This run uses the ASAP7 PDK with modified .lib files. The gates' delay, capacitance and power values were changed, so the results differ from those of the original ASAP7. The other PDK files (.lef, .gds, wire RC) are unchanged.

### src/rtl/arm_shift_pipe_if.sv
// Request/response bundle for the pipelined operand-2 shifter.
// The master side issues requests and consumes results; the shifter is the slave.
interface arm_shift_pipe_if #(
  parameter int DATA_W = 32
);
  localparam int SH_W = $clog2(DATA_W);

  logic              in_valid;
  logic              in_ready;
  logic [1:0]        mode;
  logic [1:0]        shift_type;
  logic [DATA_W-1:0] rm_data;
  logic [SH_W-1:0]   shamt_imm;
  logic [7:0]        rs_amt;
  logic [7:0]        imm8;
  logic [3:0]        rot;
  logic [23:0]       br_off;
  logic              carry_in;
  logic              out_valid;
  logic              out_ready;
  logic [DATA_W-1:0] result;
  logic              carry_out;

  modport master (
    output in_valid, mode, shift_type, rm_data, shamt_imm, rs_amt,
           imm8, rot, br_off, carry_in, out_ready,
    input  in_ready, out_valid, result, carry_out
  );

  modport slave (
    input  in_valid, mode, shift_type, rm_data, shamt_imm, rs_amt,
           imm8, rot, br_off, carry_in, out_ready,
    output in_ready, out_valid, result, carry_out
  );
endinterface

### src/rtl/arm_shift_pipe.sv
// Two-stage ARM operand-2 shifter. Stage 1 decodes the request into an
// operation plus a 9-bit effective amount; stage 2 computes result/carry and
// holds them as the output register until the consumer takes them.
module arm_shift_pipe #(
  parameter int DATA_W   = 32,
  parameter int BR_SHIFT = 2
) (
  input  logic           clk,
  input  logic           reset,
  arm_shift_pipe_if.slave bus
);
  localparam int         SH_W = $clog2(DATA_W);
  localparam logic [8:0] W9   = 9'(DATA_W);

  typedef enum logic [2:0] {
    OP_LSL, OP_LSR, OP_ASR, OP_ROR, OP_RRX, OP_ROTIMM, OP_BRANCH
  } op_t;

  op_t               d_op, s1_op;
  logic [8:0]        d_amt, s1_amt;
  logic [DATA_W-1:0] d_rm, s1_rm;
  logic              s1_cin, s1_valid, s1_adv;
  logic              s2_valid, s2_carry;
  logic [DATA_W-1:0] s2_result;

  logic [DATA_W-1:0] nx_result;
  logic              nx_carry;
  logic [DATA_W:0]   lsl_w, lsr_w;
  logic signed [DATA_W:0] asr_w;
  logic [8:0]        asr_n;
  logic [SH_W-1:0]   rot_n;
  logic [DATA_W-1:0] rot_v;

  assign s1_adv        = !s2_valid || bus.out_ready;
  assign bus.in_ready  = !s1_valid || s1_adv;
  assign bus.out_valid = s2_valid;
  assign bus.result    = s2_result;
  assign bus.carry_out = s2_carry;

  // Decode the request into an operation and effective amount. Amount 0 on
  // the LSL path means pass-through with the incoming carry.
  always_comb begin
    d_op  = OP_LSL;
    d_amt = '0;
    d_rm  = bus.rm_data;
    unique case (bus.mode)
      2'b00: begin
        d_amt = 9'(bus.shamt_imm);
        unique case (bus.shift_type)
          2'b00: d_op = OP_LSL;
          2'b01: begin
            d_op = OP_LSR;
            if (bus.shamt_imm == '0) d_amt = W9;
          end
          2'b10: begin
            d_op = OP_ASR;
            if (bus.shamt_imm == '0) d_amt = W9;
          end
          default: d_op = (bus.shamt_imm == '0) ? OP_RRX : OP_ROR;
        endcase
      end
      2'b01: begin
        d_amt = {1'b0, bus.rs_amt};
        if (bus.rs_amt == 8'd0) begin
          d_op = OP_LSL;
        end else begin
          unique case (bus.shift_type)
            2'b00:   d_op = OP_LSL;
            2'b01:   d_op = OP_LSR;
            2'b10:   d_op = OP_ASR;
            default: d_op = OP_ROR;
          endcase
        end
      end
      2'b10: begin
        d_op  = OP_ROTIMM;
        d_amt = {4'b0, bus.rot, 1'b0};
        d_rm  = DATA_W'(bus.imm8);
      end
      default: begin
        d_op = OP_BRANCH;
        d_rm = {{(DATA_W-24){bus.br_off[23]}}, bus.br_off};
      end
    endcase
  end

  // Stage-1 valid flag: refills whenever the stage is empty or moving on.
  always_ff @(posedge clk) begin
    if (reset)             s1_valid <= 1'b0;
    else if (bus.in_ready) s1_valid <= bus.in_valid;
  end

  // Stage-1 operand capture on an accepted request.
  always_ff @(posedge clk) begin
    if (bus.in_ready && bus.in_valid) begin
      s1_op  <= d_op;
      s1_amt <= d_amt;
      s1_rm  <= d_rm;
      s1_cin <= bus.carry_in;
    end
  end

  // Shift datapath. The extra bit on each wide shift catches the last bit
  // shifted out, which is the ARM carry for every amount including >= W.
  always_comb begin
    lsl_w = {1'b0, s1_rm} << s1_amt;
    lsr_w = {s1_rm, 1'b0} >> s1_amt;
    asr_n = (s1_amt > W9) ? W9 : s1_amt;
    asr_w = $signed({s1_rm, 1'b0}) >>> asr_n;
    rot_n = s1_amt[SH_W-1:0];
    rot_v = (s1_rm >> rot_n) | (s1_rm << (W9 - 9'(rot_n)));
    nx_result = s1_rm;
    nx_carry  = s1_cin;
    unique case (s1_op)
      OP_LSL: if (s1_amt != '0) begin
        nx_result = lsl_w[DATA_W-1:0];
        nx_carry  = lsl_w[DATA_W];
      end
      OP_LSR: if (s1_amt != '0) begin
        nx_result = lsr_w[DATA_W:1];
        nx_carry  = lsr_w[0];
      end
      OP_ASR: if (s1_amt != '0) begin
        nx_result = asr_w[DATA_W:1];
        nx_carry  = asr_w[0];
      end
      OP_ROR: if (s1_amt != '0) begin
        nx_result = rot_v;
        nx_carry  = rot_v[DATA_W-1];
      end
      OP_RRX: begin
        nx_result = {s1_cin, s1_rm[DATA_W-1:1]};
        nx_carry  = s1_rm[0];
      end
      OP_ROTIMM: begin
        nx_result = rot_v;
        nx_carry  = (s1_amt == '0) ? s1_cin : rot_v[DATA_W-1];
      end
      default: nx_result = s1_rm << BR_SHIFT;
    endcase
  end

  // Output register: loads when the consumer side frees it, holds on stall.
  always_ff @(posedge clk) begin
    if (reset) begin
      s2_valid  <= 1'b0;
      s2_result <= '0;
      s2_carry  <= 1'b0;
    end else if (s1_adv) begin
      s2_valid <= s1_valid;
      if (s1_valid) begin
        s2_result <= nx_result;
        s2_carry  <= nx_carry;
      end
    end
  end
endmodule

### src/flat_wrapper.sv
// flat-port wrapper written by rule: the top's interface ports become plain ports
module arm_shift_pipe_flat 
#(
  parameter int DATA_W   = 32,
  parameter int BR_SHIFT = 2
)
  (clk, reset, bus_in_valid, bus_mode, bus_shift_type, bus_rm_data, bus_shamt_imm, bus_rs_amt, bus_imm8, bus_rot, bus_br_off, bus_carry_in, bus_out_ready, bus_in_ready, bus_out_valid, bus_result, bus_carry_out);
  arm_shift_pipe_if #(.DATA_W(DATA_W)) bus_i ();
  input  logic clk;
  input  logic reset;
  input wire logic [$bits(bus_i.in_valid)-1:0] bus_in_valid;
  input wire logic [$bits(bus_i.mode)-1:0] bus_mode;
  input wire logic [$bits(bus_i.shift_type)-1:0] bus_shift_type;
  input wire logic [$bits(bus_i.rm_data)-1:0] bus_rm_data;
  input wire logic [$bits(bus_i.shamt_imm)-1:0] bus_shamt_imm;
  input wire logic [$bits(bus_i.rs_amt)-1:0] bus_rs_amt;
  input wire logic [$bits(bus_i.imm8)-1:0] bus_imm8;
  input wire logic [$bits(bus_i.rot)-1:0] bus_rot;
  input wire logic [$bits(bus_i.br_off)-1:0] bus_br_off;
  input wire logic [$bits(bus_i.carry_in)-1:0] bus_carry_in;
  input wire logic [$bits(bus_i.out_ready)-1:0] bus_out_ready;
  output wire logic [$bits(bus_i.in_ready)-1:0] bus_in_ready;
  output wire logic [$bits(bus_i.out_valid)-1:0] bus_out_valid;
  output wire logic [$bits(bus_i.result)-1:0] bus_result;
  output wire logic [$bits(bus_i.carry_out)-1:0] bus_carry_out;
  assign bus_i.in_valid = bus_in_valid;
  assign bus_i.mode = bus_mode;
  assign bus_i.shift_type = bus_shift_type;
  assign bus_i.rm_data = bus_rm_data;
  assign bus_i.shamt_imm = bus_shamt_imm;
  assign bus_i.rs_amt = bus_rs_amt;
  assign bus_i.imm8 = bus_imm8;
  assign bus_i.rot = bus_rot;
  assign bus_i.br_off = bus_br_off;
  assign bus_i.carry_in = bus_carry_in;
  assign bus_i.out_ready = bus_out_ready;
  assign bus_in_ready = bus_i.in_ready;
  assign bus_out_valid = bus_i.out_valid;
  assign bus_result = bus_i.result;
  assign bus_carry_out = bus_i.carry_out;
  arm_shift_pipe #(.DATA_W(DATA_W), .BR_SHIFT(BR_SHIFT)) u_core (.clk(clk), .reset(reset), .bus(bus_i));
endmodule
### config.mk
export PLATFORM = asap7
export DESIGN_NAME = arm_shift_pipe_flat
export DESIGN_NICKNAME = d
export VERILOG_FILES = /design/src/rtl/arm_shift_pipe_if.sv /design/src/rtl/arm_shift_pipe.sv /design/src/flat_wrapper.sv
export SDC_FILE = /design/constraint.sdc
export NUM_CORES = 1
export LEC_CHECK = 0
export BC_NLDM_LIB_FILES = /design/modified/asap7sc7p5t_AO_RVT_FF_nldm_211120.lib /design/modified/asap7sc7p5t_INVBUF_RVT_FF_nldm_220122.lib /design/modified/asap7sc7p5t_OA_RVT_FF_nldm_211120.lib /design/modified/asap7sc7p5t_SIMPLE_RVT_FF_nldm_211120.lib /design/modified/asap7sc7p5t_SEQ_RVT_FF_nldm_220123.lib
export BUFFER_PORTS_ARGS = -buffer_cell BUFx4_ASAP7_75t_R
export CORE_MARGIN = 1.5
export CORE_UTILIZATION = 45
export CORNER = BC
export CTS_CLUSTER_SIZE = 30
export DETAILED_ROUTE_END_ITERATION = 10
export PLACE_DENSITY_LB_ADDON = 0.15
export SETUP_SLACK_MARGIN = 50.0
export SLEW_MARGIN = 40
export SYNTH_ARGS = -nofsm -noshare
export SYNTH_HDL_FRONTEND = slang
export SYNTH_SLANG_ARGS = --single-unit
### constraint.sdc
# times in ps, capacitances in fF
create_clock -name clk -period 460 [get_ports clk]
set_clock_uncertainty 10 [all_clocks]
set_input_delay 46 -clock clk [delete_from_list [all_inputs] [get_ports clk]]
set_output_delay 46 -clock clk [all_outputs]
set_load 5 [all_outputs]
### asap7_excerpts/config.mk
# From asap7/config.mk (excerpt)
# A value set with ?= is a default, which the design's own settings replace.
export DONT_USE_CELLS          = *x1p*_ASAP7* *xp*_ASAP7*
export DONT_USE_CELLS          += SDF* ICG*
export IO_PLACER_H             ?= M4
export IO_PLACER_V             ?= M5
export PLACE_DENSITY ?= 0.60
export MIN_ROUTING_LAYER       ?= M2
export MIN_CLK_ROUTING_LAYER   ?= M4
export MAX_ROUTING_LAYER       ?= M7
### asap7_excerpts/tech.lef
# From asap7/lef/asap7_tech_1x_201209.lef (excerpt)
LAYER M2
  TYPE ROUTING ;
  DIRECTION HORIZONTAL ;
  WIDTH 0.018 ;
  PITCH 0.045 0.036 ;
END M2
LAYER M3
  TYPE ROUTING ;
  DIRECTION VERTICAL ;
  PITCH 0.036 ;
  WIDTH 0.018 ;
END M3
LAYER M4
  TYPE ROUTING ;
  DIRECTION HORIZONTAL ;
  PITCH 0.048 ;
  WIDTH 0.024 ;
END M4
LAYER M5
  TYPE ROUTING ;
  DIRECTION VERTICAL ;
  PITCH 0.048 ;
  WIDTH 0.024 ;
END M5
LAYER M6
  TYPE ROUTING ;
  DIRECTION HORIZONTAL ;
  PITCH 0.064 ;
  WIDTH 0.032 ;
END M6
LAYER M7
  TYPE ROUTING ;
  DIRECTION VERTICAL ;
  PITCH 0.064 ;
  WIDTH 0.032 ;
  TYPE ROUTING ;
  DIRECTION VERTICAL ;
END M7
# From asap7/lef/asap7sc7p5t_28_R_1x_220121a.lef (excerpt)
SITE asap7sc7p5t
  CLASS CORE ;
  SIZE 0.054 BY 0.270 ;
END asap7sc7p5t
### asap7_excerpts/setRC.tcl
# From asap7/setRC.tcl (excerpt)
# kohm/um and fF/um, for estimates until the routed wires are extracted.
set_layer_rc -layer M2 -resistance 4.62311E-02 -capacitance 1.84542E-01
set_layer_rc -layer M3 -resistance 3.63251E-02 -capacitance 1.53955E-01
set_layer_rc -layer M4 -resistance 2.03083E-02 -capacitance 1.89434E-01
set_layer_rc -layer M5 -resistance 1.93005E-02 -capacitance 1.71593E-01
set_layer_rc -layer M6 -resistance 1.18619E-02 -capacitance 1.76146E-01
set_layer_rc -layer M7 -resistance 1.25311E-02 -capacitance 1.47030E-01
set_wire_rc -signal -resistance 3.23151E-02 -capacitance 1.73323E-01
set_wire_rc -clock -resistance 5.13971E-02 -capacitance 1.44549E-01
### asap7_excerpts/modified/cells.lib
/* modified .lib (not the original values) */
/* An excerpt, not the whole library; the values are the modified ones that the flow read. It holds,
   for a selection of cell families, the type with the most instances after synthesis of run 1. Some
   cells of the worst setup path after layout of run 1 are included. Delay tables are given for some
   arcs of that path, cut to the rows and columns near its slews and loads. Where several tables fit
   an arc's edges, the slowest sets its delay; tables that set no delay on this path are left out.
   The other tables are samples, cut to their first index points. All files have the units and
   conditions of the first. Everything else is left out. */
/* /design/modified/asap7sc7p5t_AO_RVT_FF_nldm_211120.lib (modified) */
library (asap7sc7p5t_AO_RVT_FF_nldm_211120) {
  delay_model : table_lookup;
  capacitive_load_unit (1,ff);
  leakage_power_unit : "1pW";
  time_unit : "1ps";
  voltage_unit : "1V";
  nom_voltage : 0.77;
  lu_table_template (delay_template_7x7_x1) {
    variable_1 : input_net_transition;
    variable_2 : total_output_net_capacitance;
  }
  power_lut_template (power_template_7x7_x1) {
    variable_1 : input_transition_time;
    variable_2 : total_output_net_capacitance;
  }
  cell (AO21x1_ASAP7_75t_R) {
    area : 0.08748;
    leakage_power () {
      value : 47.5688;
    }
    pin (Y) {
      direction : output;
      function : "(A1 * A2) + (B)";
      timing () {
        related_pin : "A2";
        timing_sense : positive_unate;
        timing_type : combinational;
        cell_fall (delay_template_7x7_x1) {
          index_1 ("5, 10, 20, 40");
          index_2 ("1.44, 2.88");
          values ( \
            "15.848, 19.66", \
            "17.2277, 21.0275", \
            "19.8803, 23.7126", \
            "23.6601, 27.531" \
          );
        }
      }
      internal_power () {
        related_pin : "B";
        when : "(!A1 * !A2)";
        rise_power (power_template_7x7_x1) {
          index_1 ("5, 10, 20");
          index_2 ("0.72, 1.44, 2.88");
          values ( \
            "0.113352, 0.118685, 0.12331", \
            "0.10791, 0.112298, 0.117084", \
            "0.104723, 0.1087, 0.113755" \
          );
        }
      }
    }
    pin (A1) {
      direction : input;
      capacitance : 0.880411;
    }
    pin (A2) {
      direction : input;
      capacitance : 0.900526;
    }
    pin (B) {
      direction : input;
      capacitance : 0.900937;
    }
  }
  cell (AO221x1_ASAP7_75t_R) {
    area : 0.1458;
    pin (Y) {
      direction : output;
      function : "(A1 * A2) + (B1 * B2) + (C)";
      timing () {
        related_pin : "C";
        timing_sense : positive_unate;
        timing_type : combinational;
        when : "(A1 * !A2 * B1 * !B2)";
        cell_fall (delay_template_7x7_x1) {
          index_1 ("10, 20");
          index_2 ("0.72, 1.44");
          values ( \
            "22.3241, 24.9249", \
            "24.6098, 27.2031" \
          );
        }
      }
    }
    pin (A1) {
      direction : input;
      capacitance : 0.744645;
    }
    pin (A2) {
      direction : input;
      capacitance : 0.696101;
    }
    pin (B1) {
      direction : input;
      capacitance : 0.810018;
    }
    pin (B2) {
      direction : input;
      capacitance : 0.763372;
    }
    pin (C) {
      direction : input;
      capacitance : 0.758865;
    }
  }
}
/* /design/modified/asap7sc7p5t_INVBUF_RVT_FF_nldm_220122.lib (modified) */
library (asap7sc7p5t_INVBUF_RVT_FF_nldm_211120) {
  lu_table_template (delay_template_7x7_x1) {
    variable_1 : input_net_transition;
    variable_2 : total_output_net_capacitance;
  }
  cell (BUFx2_ASAP7_75t_R) {
    area : 0.0729;
    leakage_power () {
      value : 56.5361;
    }
    pin (Y) {
      direction : output;
      function : "A";
    }
    pin (A) {
      direction : input;
      capacitance : 0.663598;
    }
  }
  cell (BUFx6f_ASAP7_75t_R) {
    area : 0.1458;
    pin (Y) {
      direction : output;
      function : "A";
      timing () {
        related_pin : "A";
        timing_sense : positive_unate;
        timing_type : combinational;
        cell_fall (delay_template_7x7_x1) {
          index_1 ("5, 10");
          index_2 ("23.04, 46.08, 92.16");
          values ( \
            "20.8956, 30.1405, 48.369", \
            "22.5971, 31.841, 50.0699" \
          );
        }
      }
    }
    pin (A) {
      direction : input;
      capacitance : 1.53313;
    }
  }
  cell (INVx1_ASAP7_75t_R) {
    area : 0.04374;
    leakage_power () {
      value : 28.3761;
    }
    pin (Y) {
      direction : output;
      function : "!A";
      timing () {
        related_pin : "A";
        timing_sense : negative_unate;
        timing_type : combinational;
        cell_rise (delay_template_7x7_x1) {
          index_1 ("5, 10, 20");
          index_2 ("0.72, 1.44, 2.88");
          values ( \
            "7.61913, 10.5162, 16.1891", \
            "9.78734, 12.9832, 18.6305", \
            "12.8558, 17.1008, 23.79" \
          );
        }
      }
    }
    pin (A) {
      direction : input;
      capacitance : 0.991388;
    }
  }
}
/* /design/modified/asap7sc7p5t_OA_RVT_FF_nldm_211120.lib (modified) */
library (asap7sc7p5t_OA_RVT_FF_nldm_211120) {
  lu_table_template (delay_template_7x7_x1) {
    variable_1 : input_net_transition;
    variable_2 : total_output_net_capacitance;
  }
  power_lut_template (power_template_7x7_x1) {
    variable_1 : input_transition_time;
    variable_2 : total_output_net_capacitance;
  }
  cell (OA211x2_ASAP7_75t_R) {
    area : 0.11664;
    pin (Y) {
      direction : output;
      function : "(A1 * B * C) + (A2 * B * C)";
      timing () {
        related_pin : "B";
        timing_sense : positive_unate;
        timing_type : combinational;
        when : "(A1 * A2 * C)";
        cell_fall (delay_template_7x7_x1) {
          index_1 ("10, 20, 40");
          index_2 ("1.44, 2.88");
          values ( \
            "36.9301, 40.8409", \
            "41.1838, 45.1002", \
            "50.6495, 54.522" \
          );
        }
      }
    }
    pin (A1) {
      direction : input;
      capacitance : 0.643988;
    }
    pin (A2) {
      direction : input;
      capacitance : 0.678799;
    }
    pin (B) {
      direction : input;
      capacitance : 0.52005;
    }
    pin (C) {
      direction : input;
      capacitance : 0.532241;
    }
  }
  cell (OA21x2_ASAP7_75t_R) {
    area : 0.10206;
    leakage_power () {
      value : 118.393;
    }
    pin (Y) {
      direction : output;
      function : "(A1 * B) + (A2 * B)";
      internal_power () {
        related_pin : "B";
        when : "(!A1 * A2)";
        rise_power (power_template_7x7_x1) {
          index_1 ("5, 10");
          index_2 ("1.44, 2.88");
          values ( \
            "0.156981, 0.164246", \
            "0.152715, 0.159498" \
          );
        }
      }
    }
    pin (A1) {
      direction : input;
      capacitance : 0.735845;
    }
    pin (A2) {
      direction : input;
      capacitance : 0.771703;
    }
    pin (B) {
      direction : input;
      capacitance : 0.757222;
    }
  }
}
/* /design/modified/asap7sc7p5t_SIMPLE_RVT_FF_nldm_211120.lib (modified) */
library (asap7sc7p5t_SIMPLE_RVT_FF_nldm_250407) {
  lu_table_template (delay_template_7x7) {
    variable_1 : input_net_transition;
    variable_2 : total_output_net_capacitance;
  }
  cell (AND2x2_ASAP7_75t_R) {
    area : 0.08748;
    cell_leakage_power : 63.0588;
    leakage_power () {
      value : 63.0588;
    }
    pin (Y) {
      direction : output;
      function : "(A * B)";
      timing () {
        related_pin : "A";
        timing_sense : positive_unate;
        timing_type : combinational;
        cell_rise (delay_template_7x7) {
          index_1 ("5, 10, 20");
          index_2 ("1.44, 2.88");
          values ( \
            "20.5237, 24.038", \
            "21.8936, 25.4045", \
            "24.3384, 27.868" \
          );
        }
      }
    }
    pin (A) {
      direction : input;
      capacitance : 0.650356;
    }
    pin (B) {
      direction : input;
      capacitance : 0.663563;
    }
  }
  cell (NAND2x1_ASAP7_75t_R) {
    area : 0.08748;
    cell_leakage_power : 37.9719;
    leakage_power () {
      value : 37.9719;
    }
    pin (Y) {
      direction : output;
      function : "(!A) + (!B)";
      timing () {
        related_pin : "A";
        timing_sense : negative_unate;
        timing_type : combinational;
        cell_rise (delay_template_7x7) {
          index_1 ("5, 10, 20");
          index_2 ("0.72, 1.44");
          values ( \
            "11.012, 13.8552", \
            "13.3395, 16.1996", \
            "17.4579, 20.8611" \
          );
        }
      }
    }
    pin (A) {
      direction : input;
      capacitance : 1.45662;
    }
    pin (B) {
      direction : input;
      capacitance : 1.45874;
    }
  }
  cell (NOR2x1_ASAP7_75t_R) {
    area : 0.08748;
    cell_leakage_power : 32.111;
    leakage_power () {
      value : 32.111;
    }
    pin (Y) {
      direction : output;
      function : "(!A * !B)";
      timing () {
        related_pin : "A";
        timing_sense : negative_unate;
        timing_type : combinational;
        cell_rise (delay_template_7x7) {
          index_1 ("5, 10, 20");
          index_2 ("0.72, 1.44");
          values ( \
            "8.10003, 10.3552", \
            "9.55497, 11.8821", \
            "11.4294, 14.204" \
          );
        }
      }
    }
    pin (A) {
      direction : input;
      capacitance : 1.25286;
    }
    pin (B) {
      direction : input;
      capacitance : 1.26982;
    }
  }
  cell (OR3x1_ASAP7_75t_R) {
    area : 0.08748;
    cell_leakage_power : 53.1489;
    leakage_power () {
      value : 53.1489;
    }
    pin (Y) {
      direction : output;
      function : "(A) + (B) + (C)";
      timing () {
        related_pin : "A";
        timing_sense : positive_unate;
        timing_type : combinational;
        cell_rise (delay_template_7x7) {
          index_1 ("5, 10");
          index_2 ("0.72, 1.44, 2.88");
          values ( \
            "11.0839, 13.3934, 17.722", \
            "12.6453, 14.9577, 19.2947" \
          );
        }
      }
    }
    pin (A) {
      direction : input;
      capacitance : 0.83673;
    }
    pin (B) {
      direction : input;
      capacitance : 0.784879;
    }
    pin (C) {
      direction : input;
      capacitance : 0.827223;
    }
  }
  cell (XNOR2x2_ASAP7_75t_R) {
    area : 0.16038;
    cell_leakage_power : 75.6389;
    leakage_power () {
      value : 75.6389;
    }
    pin (Y) {
      direction : output;
      function : "(A * B) + (!A * !B)";
      timing () {
        related_pin : "A";
        timing_sense : non_unate;
        timing_type : combinational;
        cell_rise (delay_template_7x7) {
          index_1 ("5, 10, 20");
          index_2 ("1.44, 2.88, 5.76");
          values ( \
            "30.4809, 33.814, 39.798", \
            "32.1793, 35.5203, 41.4984", \
            "35.152, 38.4887, 44.4822" \
          );
        }
      }
    }
    pin (A) {
      direction : input;
      capacitance : 1.28787;
    }
    pin (B) {
      direction : input;
      capacitance : 1.20706;
    }
  }
}
/* /design/modified/asap7sc7p5t_SEQ_RVT_FF_nldm_220123.lib (modified) */
library (asap7sc7p5t_SEQ_RVT_FF_nldm_220123) {
  lu_table_template (delay_template_7x7) {
    variable_1 : input_net_transition;
    variable_2 : total_output_net_capacitance;
  }
  power_lut_template (passive_power_template_7x1) {
    variable_1 : input_transition_time;
  }
  cell (DFFHQNx1_ASAP7_75t_R) {
    area : 0.2916;
    leakage_power () {
      value : 114.53;
    }
    pin (QN) {
      direction : output;
      function : "IQN";
    }
    pin (CLK) {
      direction : input;
      capacitance : 0.736034;
      internal_power () {
        when : "(!D * !QN)";
        fall_power (passive_power_template_7x1) {
          index_1 ("5, 10");
          values ( \
            "0.547454, 0.543034" \
          );
        }
      }
    }
    pin (D) {
      direction : input;
      capacitance : 0.876103;
    }
    ff (IQN,IQNN) {
      clocked_on : "CLK";
      next_state : "!D";
    }
  }
  cell (DFFHQNx3_ASAP7_75t_R) {
    area : 0.32076;
    pin (QN) {
      direction : output;
      function : "IQN";
      timing () {
        related_pin : "CLK";
        timing_sense : non_unate;
        timing_type : rising_edge;
        cell_fall (delay_template_7x7) {
          index_1 ("20, 40");
          index_2 ("2.88, 5.76");
          values ( \
            "67.9313, 74.7107", \
            "72.9388, 79.7105" \
          );
        }
      }
    }
    pin (CLK) {
      direction : input;
      capacitance : 0.736265;
    }
    pin (D) {
      direction : input;
      capacitance : 0.876514;
    }
    ff (IQN,IQNN) {
      clocked_on : "CLK";
      next_state : "!D";
    }
  }
}
(results with the modified .lib)
======== Cells and area after synthesis of run 1, for the excerpt's cell types ========
cells by type
  cell              count  total area (sq um)
  OA21x2            219    22.351
  AO21x1            212    18.546
  OA211x2           166    19.362
  BUFx2             151    11.008
  AND2x2            115    10.060
  INVx1             103    4.505
  NAND2x1           101    8.835
  AO221x1           99     14.434
  OR3x1             80     6.998
  DFFHQNx1          79     23.036
  NOR2x1            33     2.887
  BUFx6f            8      1.166
  XNOR2x2           6      0.962
  other types (35)  463    54.383
  total             1835   198.536

======== Worst setup path after layout of run 1, arc by arc ========
Extracted parasitics: loads include the wires, and delays are computed at the effective capacitance, not at the whole load.
launch
  kind .................................... reg2reg
  clock arrival at the launching flip-flop .. 59.3 ps
arcs
  cell      arc        edges         wire delay to the input (ps)  input slew (ps)  fanout  load (fF)  cell delay (ps)  arrival at the output (ps)
  DFFHQNx3  CLK to QN  rise to fall  0.0                           28.5             4       4.87       74.6             133.9
  BUFx3     A to Y     fall to fall  0.4                           33.4             2       2.40       21.0             155.3
  BUFx6f    A to Y     fall to fall  0.1                           8.3              40      46.78      22.3             177.7
  OA211x2   C to Y     fall to fall  19.8                          75.8             3       3.90       74.2             271.7
  AO21x1    B to Y     fall to fall  0.2                           26.1             3       4.65       29.1             300.9
  AO221x1   B1 to Y    fall to fall  1.5                           28.7             1       0.82       25.5             328.0
  OA211x2   B to Y     fall to fall  0.1                           10.6             1       1.08       36.2             364.2
  AO21x1    B to Y     fall to fall  0.1                           17.3             1       1.24       19.4             383.7
  AO21x1    A2 to Y    fall to fall  0.1                           11.2             1       2.12       19.1             403.0
  AO221x1   C to Y     fall to fall  0.5                           15.0             1       1.36       25.7             429.2
  OA211x2   B to Y     fall to fall  0.3                           12.6             1       1.04       36.9             466.4
at the end point
  arrival ................................. 466.5 ps
  data required time ...................... 509.0 ps
  path slack .............................. 42.5 ps

(results with the modified .lib)
==> results.yml, run 1 <==
status:
  status: "finished, final reports clean"
timing:
  hold_viol: 0
  final-setup-viol-count: 0
  grt_setup_unrepaired: "yes"
  clock.fmax_mhz: 2395
  period_share_pct: 90.76
  max_slew_margin_pct: 44.43
  tns_ps: 0
  tightestPinTransition_ps: 177.8
  fin_crit_ps: 417.5
  timing.final.ws_setup_ps: 42.52
  maxSlewViolCount: 0
finish:
  nets: 2024
  post_layout_nonfiller_instances: 2093
  antenna_cells: 0
  drive_above_1_share_pct: 48.99
  area_delta_synth_final_pct: 10.99
  postLayoutCellArea_um2: 220.3
  finish.utilization_pct: 50.59
power:
  leakage_uw: 0.1046
  peakVddDrop_v: 0.002758
  powerDensity_nw_per_um2: 9146
global_route:
  grt_start_max_net_pins: 56
  gr-max-usage-layer: "M2"
  grt_util_m4_pct: 8.392
  m3_usage_pct: 30.44
  grt_usage_pct: 15.76
  first_global_vias: 17180
  grt_overflow_total: 0
  gr-usage-m2_pct: 33.02
  grt_first_pass_wirelength_um: 11120
yosys:
  mappedNetlistArea_um2: 198.5
  synth_cell_types: 48
  ys_warn_count: 1
  yosysSeqAreaShare_pct: 11.60
  synthCells: 1835
  synth_seq_cells: 79
  ys.flop_type: "DFFHQNx1"
  postSynthAreaPerCell_um2: 0.1082
  synthArstFlopShare_pct: 0
  syn-num-nets: 1925
critical_path:
  cp.arrival_ps: 466
  worstSetupEndpointType: "register"
  slowest_delay_ps: 75
  cp.required_ps: 509
  worstPathMaxFanout: 40
  reg2reg_depth: 10
  critPathSlowestCell: "DFFHQNx3"
  worstPathCellList: "BUFx3 > BUFx6f > OA211x2 > AO21x1 > AO221x1 > OA211x2 > AO21x1 > AO21x1 > AO221x1 > OA211x2"
  crit_type: "register to register"
  critPathLaunchType: "register"
cts:
  htreeDepth: 3
  root_buffer: "BUFx4"
  cts_buffer_depth: 2
  numCtsBuffers: 9
  clk_latency_ps: 61
  cts.sinks: 79
  clkSlewWorstSetupHoldPaths_ps: 30
  cts_tree: "done"
die:
  rows: 77
  ios: 125
  core-area_um2: 435.6
  die-height_um: 24.00
  start_util_pct: 45.58
  die_area_um2: 576.2
  die_x_um: 24.00
route:
  antenna_left: 0
  routed_wl_um: 8069
  wl_m3_um: 3678
  m4_length_um: 1462
  first_pass_iters: 5
  viasPerCell: 9.998
  drcViolationCount: 0
  vias: 20930
  drtIter0Drc: 814
  wl_per_cell_um: 3.855
  m2_length_um: 2443
placement:
  dp_slack_ps: 34.32
  place_hpwl_um: 6284
  postPlaceCellArea_um2: 212.1
  port_buffers: 124
  dp_cells: 2038
  gp_congestion: 0.7454
min_path:
  hold_path.class: "input port to register"
  hold_path_depth: 3
flow_run:
  maxCapViolations: 0
-- through the flow --
stage	hold WS, ps	power (µW)
2_1_floorplan	38.88	1459
3_3_place_gp	40.96	1719
3_5_place_dp	41.34	1722
4_1_cts	2.695	1939
5_1_grt	2.800	2044
6_report	5.424	2015
-- area by class of cell --
type,count,area [µm²]
clock inverter,6,0.8602
sequential,79,23.14
timing repair buffer,295,30.63
fill,2434,215.2
multi-input combinational,1443,155.3
tap,154,4.491
inverter,106,4.826
clock buffer,10,1.064
-- path summary, 6_finish.rpt --
check                                        endpoint             startpoint  slack [ps]
worst max register to register  u_core.bus.result[25]       u_core.s1_amt[0]          43
worst min-delay path                  u_core.s1_rm[9]          bus_br_off[9]           5
worst max-delay path            u_core.bus.result[25]       u_core.s1_amt[0]          43
worst min register to register  u_core.bus.result[12]  u_core.bus.result[12]          43
-- sequential cells by signal (all words and copies together), names as in the netlist --
signal,count
u_core.bus.carry_out,1
u_core.bus.out_valid,1
u_core.bus.result,32
u_core.s1_amt,8
u_core.s1_cin,1
u_core.s1_op,3
u_core.s1_rm,32
u_core.s1_valid,1
-- critical path: cells and delay by family, from the launching register on --
family          cells  cell delay [ps]
compound gates      8              266
flops               1               75
buf+inv             2               43
-- routing by layer --
metal  part of all wire [%]  vias to the layer above
M7                    0.062                        -
M1                        -                     7128
M3                       46                     2401
M5                      5.7                       19
M6                     0.26                        6
M4                       18                      377
M2                       30                    11000
-- kinds of logic after synthesis --
kind of cell    count (synthesis)  share of synthesized area [%]
compound gates                911                          52.83
flops                          79                          11.60
buf+inv                       314                          11.02
simple gates                  523                          23.90
xor+xnor                        8                         0.6536
-- cell usage in the layout (no fill, tap or decap), types with 7 or more instances in the layout --
master	Yosys	final
AOI21x1	25	25
OAI21x1	42	42
AO211x2	8	8
AO21x1	212	211
OA211x2	166	166
AOI22x1	9	9
AOI211x1	19	19
AO221x1	99	97
BUFx3	40	131
AO22x1	38	38
INVx1	103	98
OR3x1	80	80
INVx2	1	7
NOR2x1	33	31
OA22x2	9	9
OR2x2	43	43
NAND2x2	9	20
OA21x2	219	219
AO32x1	33	33
OA222x2	10	10
AND2x2	115	110
AND2x4	3	8
NAND2x1	101	91
DFFHQNx1	79	74
BUFx6f	8	31
AND3x1	105	100
BUFx4	0	134
OR4x1	17	17
-- cells in the mapped netlist, types with 5 or more instances --
cell type / instances / share of area, %
BUFx2: 151 / 5.5
AOI22x1: 9 / 0.66
AND3x1: 105 / 4.6
OA222x2: 10 / 0.88
AO22x1: 38 / 2.5
XNOR2x2: 6 / 0.48
AO211x2: 8 / 0.94
INVx1: 103 / 2.3
BUFx6f: 8 / 0.59
BUFx3: 40 / 1.8
AO21x1: 212 / 9.3
OR3x1: 80 / 3.5
AND4x1: 6 / 0.31
AOI211x1: 19 / 1.7
OR4x1: 17 / 0.87
NOR2x1: 33 / 1.5
OA22x2: 9 / 0.66
BUFx4f: 6 / 0.35
OR2x2: 43 / 1.9
AO221x1: 99 / 7.3
DFFHQNx1: 79 / 12
OA211x2: 166 / 9.8
AOI21x1: 25 / 1.5
NAND2x2: 9 / 0.66
OAI21x1: 42 / 2.5
AO32x1: 33 / 1.9
OA31x2: 5 / 0.55
OAI22x1: 6 / 0.44
AND2x2: 115 / 5.1
NAND2x1: 101 / 4.5
OA21x2: 219 / 11
-- report_power, final --
group          switching, µW  internal, µW
combinational            984           579
sequential              25.5           220
clock                    155          52.4
total                   1160           851
-- what timing repair did --
item                                    in CTS  in global routing
hold endpoints to repair                     5                  0
gates cloned                                 2                  2
endpoints found under the setup margin      25                 32
setup buffers                                9                 24
pin swaps                                    5                 18
hold buffers                                 2                  0
resized for setup                           11                 27
Note: power is estimated with default switching activity, not from simulation.
==> run 2, diff against run 1 <==
Settings changed: CORE_UTILIZATION 45 to 30, RECOVER_POWER set to 100, SKIP_CTS_REPAIR_TIMING set to 1.
(results with the modified .lib)
==> run 2 against run 1 <==
  * Clock power rose by 23%
  * Via count fell by 0.65%
  * First-iteration DRC count decreased by 14%
  * Largest power group unchanged
  * Cell area is 0.28% higher
  * Global-route usage fell by 3.6 points
  * Critical endpoint is now u_core.bus.result[18]
  * Clock-buffer cell count is the same
  * Fmax fell by 3.7%
  * Register-to-register slack lost 16 ps
==> results.yml, run 2 (synthesized netlist as in run 1, its figures left out) <==
status:
  status: "finished, final reports clean"
global_route:
  grt_usage_pct: 12.20
  grt_start_max_net_pins: 46
  grt_first_pass_wirelength_um: 12000
  grt_overflow_total: 0
  first_global_vias: 16800
finish:
  finish.utilization_pct: 33.87
  area_delta_synth_final_pct: 11.30
  final_common_cell: "OA21x2"
  nets: 2029
  drive_above_1_share_pct: 48.25
  final_cell_mix: "OA21x2 (219), AO21x1 (211), OA211x2 (166), BUFx3 (132), BUFx4 (124)"
  antenna_cells: 0
route:
  antenna_left: 0
  vias: 20790
  drtIter0Drc: 699
  first_pass_iters: 4
  viasPerCell: 9.537
  wl_per_cell_um: 4.065
  drcViolationCount: 0
  routed_wl_um: 8862
power:
  peakVddDrop_v: 0.002208
  powerDensity_nw_per_um2: 9271
  leakage_uw: 0.1032
flow_run:
  maxCapViolations: 0
die:
  ios: 125
  die_x_um: 28.73
  die-height_um: 28.73
  die_area_um2: 825.1
  core-area_um2: 652.4
  start_util_pct: 30.43
  rows: 94
placement:
  dp_slack_ps: 30.19
  place_hpwl_um: 7143
  port_buffers: 124
  gp_congestion: 0.7081
critical_path:
  worstPathMaxFanout: 11
  cp.required_ps: 483
  r2r_setup_slack_ps: 27
  worstSetupEndpointType: "register"
  reg2reg_depth: 14
  crit_type: "register to register"
  critPathLaunchType: "register"
  cp.arrival_ps: 457
cts:
  cts_tree: "done"
  root_buffer: "BUFx8"
  numCtsBuffers: 9
  clk_latency_ps: 51
  cts.sinks: 79
  clkSlewWorstSetupHoldPaths_ps: 23
  htreeDepth: 3
  cts_buffer_depth: 2
timing:
  final-setup-viol-count: 0
  period_share_pct: 94.21
  grt_setup_unrepaired: "yes"
  max_slew_margin_pct: 33.72
  clock.fmax_mhz: 2308
  tightestPinTransition_ps: 212.1
  fin_crit_ps: 433.4
  maxSlewViolCount: 0
  tns_ps: 0
  hold_viol: 0
  timing.hold.ws_ps: 12.29
  timing.final.ws_setup_ps: 26.63
min_path:
  hold_path.class: "input port to register"
  hold_path_depth: 3
==> run 2: changes by cell type in the layout (fill, tap and decap cells not counted), moves of 4 or more <==
cell,previous run,this run
BUFx2,2,19
AND3x1,100,104
NAND2x2,20,11
BUFx6f,31,20
NAND2x1,91,99
BUFx4,134,124
BUFx8,0,9
==> run 2: worst paths after layout <==
| path | startpoint | to |
|---|---|---|
| worst min register to register | u_core.bus.result[12] | u_core.bus.result[12] |
| worst max-delay path | u_core.s1_amt[0] | u_core.bus.result[18] |
| worst min-delay path | bus_in_valid | u_core.s1_valid |
| worst max register to register | u_core.s1_amt[0] | u_core.bus.result[18] |
==> run 2: worst max-delay path, stage by stage, from the launching register on <==
cell	delay, ps
DFFHQNx3	68
BUFx6f	21
BUFx2	18
BUFx6f	16
BUFx2	25
NAND2x1	30
OA21x2	34
BUFx2	17
AO32x1	18
OR2x2	20
OA222x2	38
AOI21x1	11
OA211x2	41
AND4x1	24
NOR3x1	13
==> run 2: final cells by class <==
cell class | count | area [µm²]
fillers | 3284 | 431.4
inverters | 106 | 4.782
clock inverters | 6 | 0.8019
well taps | 236 | 6.882
flip-flops and latches | 79 | 23.14
clock buffers | 10 | 1.895
multi-input cells | 1442 | 154.3
repair buffers | 301 | 29.20
==> run 2: where the power goes <==
group	total [µW]	switching, µW	internal, µW
registers	249	28.0	221
logic	1550	981	564
clock network	255	160	94.3
total	2050	1170	879
==> run 2: stage by stage <==
step           std cells  power (µW)  area, µm²
6_report            2180        2049      221.0
5_1_grt             2180        2089      221.0
4_1_cts             2154        2000      218.2
3_5_place_dp        2138        1747      215.5
3_3_place_gp        2138        1751      215.5
2_1_floorplan       1835        1459      198.5
==> run 2: per-layer routing <==
| metal | GRT usage (%) | vias up | wire, µm |
|---|---|---|---|
| M7 | 0 | - | 0 |
| M5 | 3.576 | 2 | 364 |
| M1 | - | 7137 | - |
| M2 | 27.15 | 11540 | 3158 |
| M3 | 23.74 | 1894 | 4115 |
| M4 | 5.137 | 222 | 1222 |
| M6 | 0 | 0 | 1 |
==> run 3, diff against run 2 <==
Clock period 460 ps to 426 ps, I/O delays scaled along.
(results with the modified .lib)
==> run 3 against run 2 <==
  * Die area did not move
  * Critical path depth fell by 3
  * Total power increased by 16%
  * Utilization rose by 2.8 points
  * Critical endpoint is now u_core.bus.result[30]
  * Largest cell class unchanged
  * Largest power group unchanged
  * Highest routed layer unchanged
==> results.yml, run 3 (synthesized netlist as in run 1, its figures left out) <==
finish:
  drive_above_1_share_pct: 53.28
  nets: 2176
  final_common_cell: "BUFx3"
  postLayoutCellArea_um2: 239.2
  antenna_cells: 0
  area_delta_synth_final_pct: 20.50
  final_cell_mix: "BUFx3 (240), OA21x2 (219), AO21x1 (209), OA211x2 (166), BUFx4 (130)"
  finish.utilization_pct: 36.67
global_route:
  grt_usage_pct: 12.20
  first_global_vias: 17310
  grt_start_max_net_pins: 46
  grt_first_pass_wirelength_um: 12020
  grt_overflow_total: 0
critical_path:
  worstSetupEndpointType: "register"
  slowest_delay_ps: 70
  critPathSlowestCell: "DFFHQNx3"
  critPathLaunchType: "register"
  crit_type: "register to register"
  path_buf_inv: 3
  cp.arrival_ps: 450
  worstPathMaxFanout: 9
  cp_top_family: "compound AO/OA/AOI/OAI gates"
  worstPathCellList: "BUFx2 > BUFx4 > BUFx2 > OA211x2 > OA21x2 > AO221x1 > OA211x2 > AO21x1 > OR3x1 > OA211x2 > OA21x2"
  crit_path_frequent_cell: "OA211x2"
  cp.required_ps: 463
timing:
  max_slew_margin_pct: 33.96
  tns_ps: 0
  period_share_pct: 97.10
  clock.fmax_mhz: 2418
  maxSlewViolCount: 0
  tightestPinTransition_ps: 211.3
  final-setup-viol-count: 0
  grt_setup_unrepaired: "yes"
  fin_crit_ps: 413.6
  hold_viol: 0
die:
  die_x_um: 28.73
  start_util_pct: 30.43
  die_area_um2: 825.1
  rows: 94
  core-area_um2: 652.4
  ios: 125
  die-height_um: 28.73
cts:
  clk_latency_ps: 51
  numCtsBuffers: 9
  cts_buffer_depth: 2
  cts_tree: "done"
  clkSlewWorstSetupHoldPaths_ps: 18
  cts.sinks: 79
  root_buffer: "BUFx8"
  htreeDepth: 3
placement:
  place_hpwl_um: 7199
  port_buffers: 124
  gp_congestion: 0.6845
  postPlaceCellArea_um2: 223.0
route:
  routed_wl_um: 9208
  first_pass_iters: 5
  drcViolationCount: 0
  drtIter0Drc: 602
  wl_per_cell_um: 3.957
  viasPerCell: 9.398
  antenna_left: 0
  vias: 21870
power:
  powerDensity_nw_per_um2: 9921
  leakage_uw: 0.1151
  peakVddDrop_v: 0.002434
flow_run:
  maxCapViolations: 0
status:
  status: "finished, final reports clean"
min_path:
  hold_path.class: "input port to register"
-- run 3: cell types whose count changed in the layout (fill, tap and decap cells not counted), moves of 3 or more --
cell | previous run | this run
BUFx6f | 20 | 39
INVx1 | 99 | 96
AND2x2 | 107 | 104
NAND2x2 | 11 | 23
AND3x1 | 104 | 100
BUFx3 | 132 | 240
BUFx10 | 0 | 3
BUFx4 | 124 | 130
BUFx4f | 5 | 11
NAND2x1 | 99 | 87
BUFx12f | 0 | 10
AND3x4 | 1 | 6
-- run 3: area by class of cell --
class,instances,area (µm²)
fill,3384,413.1
multi-input combinational,1442,156.3
timing repair buffer,447,45.39
sequential,79,23.17
tap,236,6.882
inverter,106,4.943
clock buffer,13,2.216
clock inverter,3,0.2916
timing repair inverter,1,0.08748
-- run 3: worst register-to-register path: cells and delay by family, from the launching register on --
family | cells | stage delay [ps]
compound gates | 7 | 220
buf+inv | 3 | 91
flops | 1 | 70
simple gates | 1 | 21
-- run 3: worst paths after layout --
check | to | slack, ps | from | depth (start not counted)
hold / removal | u_core.s1_valid | 8 | bus_in_valid | 3
setup / recovery | u_core.bus.result[30] | 12 | u_core.s1_amt[0] | 11
hold reg to reg | u_core.bus.result[12] | 42 | u_core.bus.result[12] | 1
setup reg to reg | u_core.bus.result[30] | 12 | u_core.s1_amt[0] | 11
-- run 3: metal layers --
layer  up-vias  share of wire (%)  global-route usage [%]  wire (µm)
M7           -                  0                       0          0
M6           0               0.25                  0.2141         23
M5          12                4.7                   3.840        437
M4         320                 14                   4.799       1298
M3        2103                 47                   23.86       4290
M2       12010                 34                   26.92       3158
M1        7430                  -                       -          -
-- run 3: per-stage QoR --
step	std cells	setup WS, ps	power (µW)	hold WS (ps)
floorplan	1835	58.17	1575	37.65
global placement	2218	6.825	1957	42.01
detailed placement	2218	6.255	1954	41.43
CTS	2234	2.953	2221	-4.046
global route	2327	12.19	2414	6.694
finish	2327	12.37	2373	7.876
-- run 3: where the power goes --
group          leakage, µW  internal [µW]  total, µW  switching [µW]
clock network      0.00147            112        268             157
logic                0.104            717       1840            1120
registers          0.00965            239        267            28.5
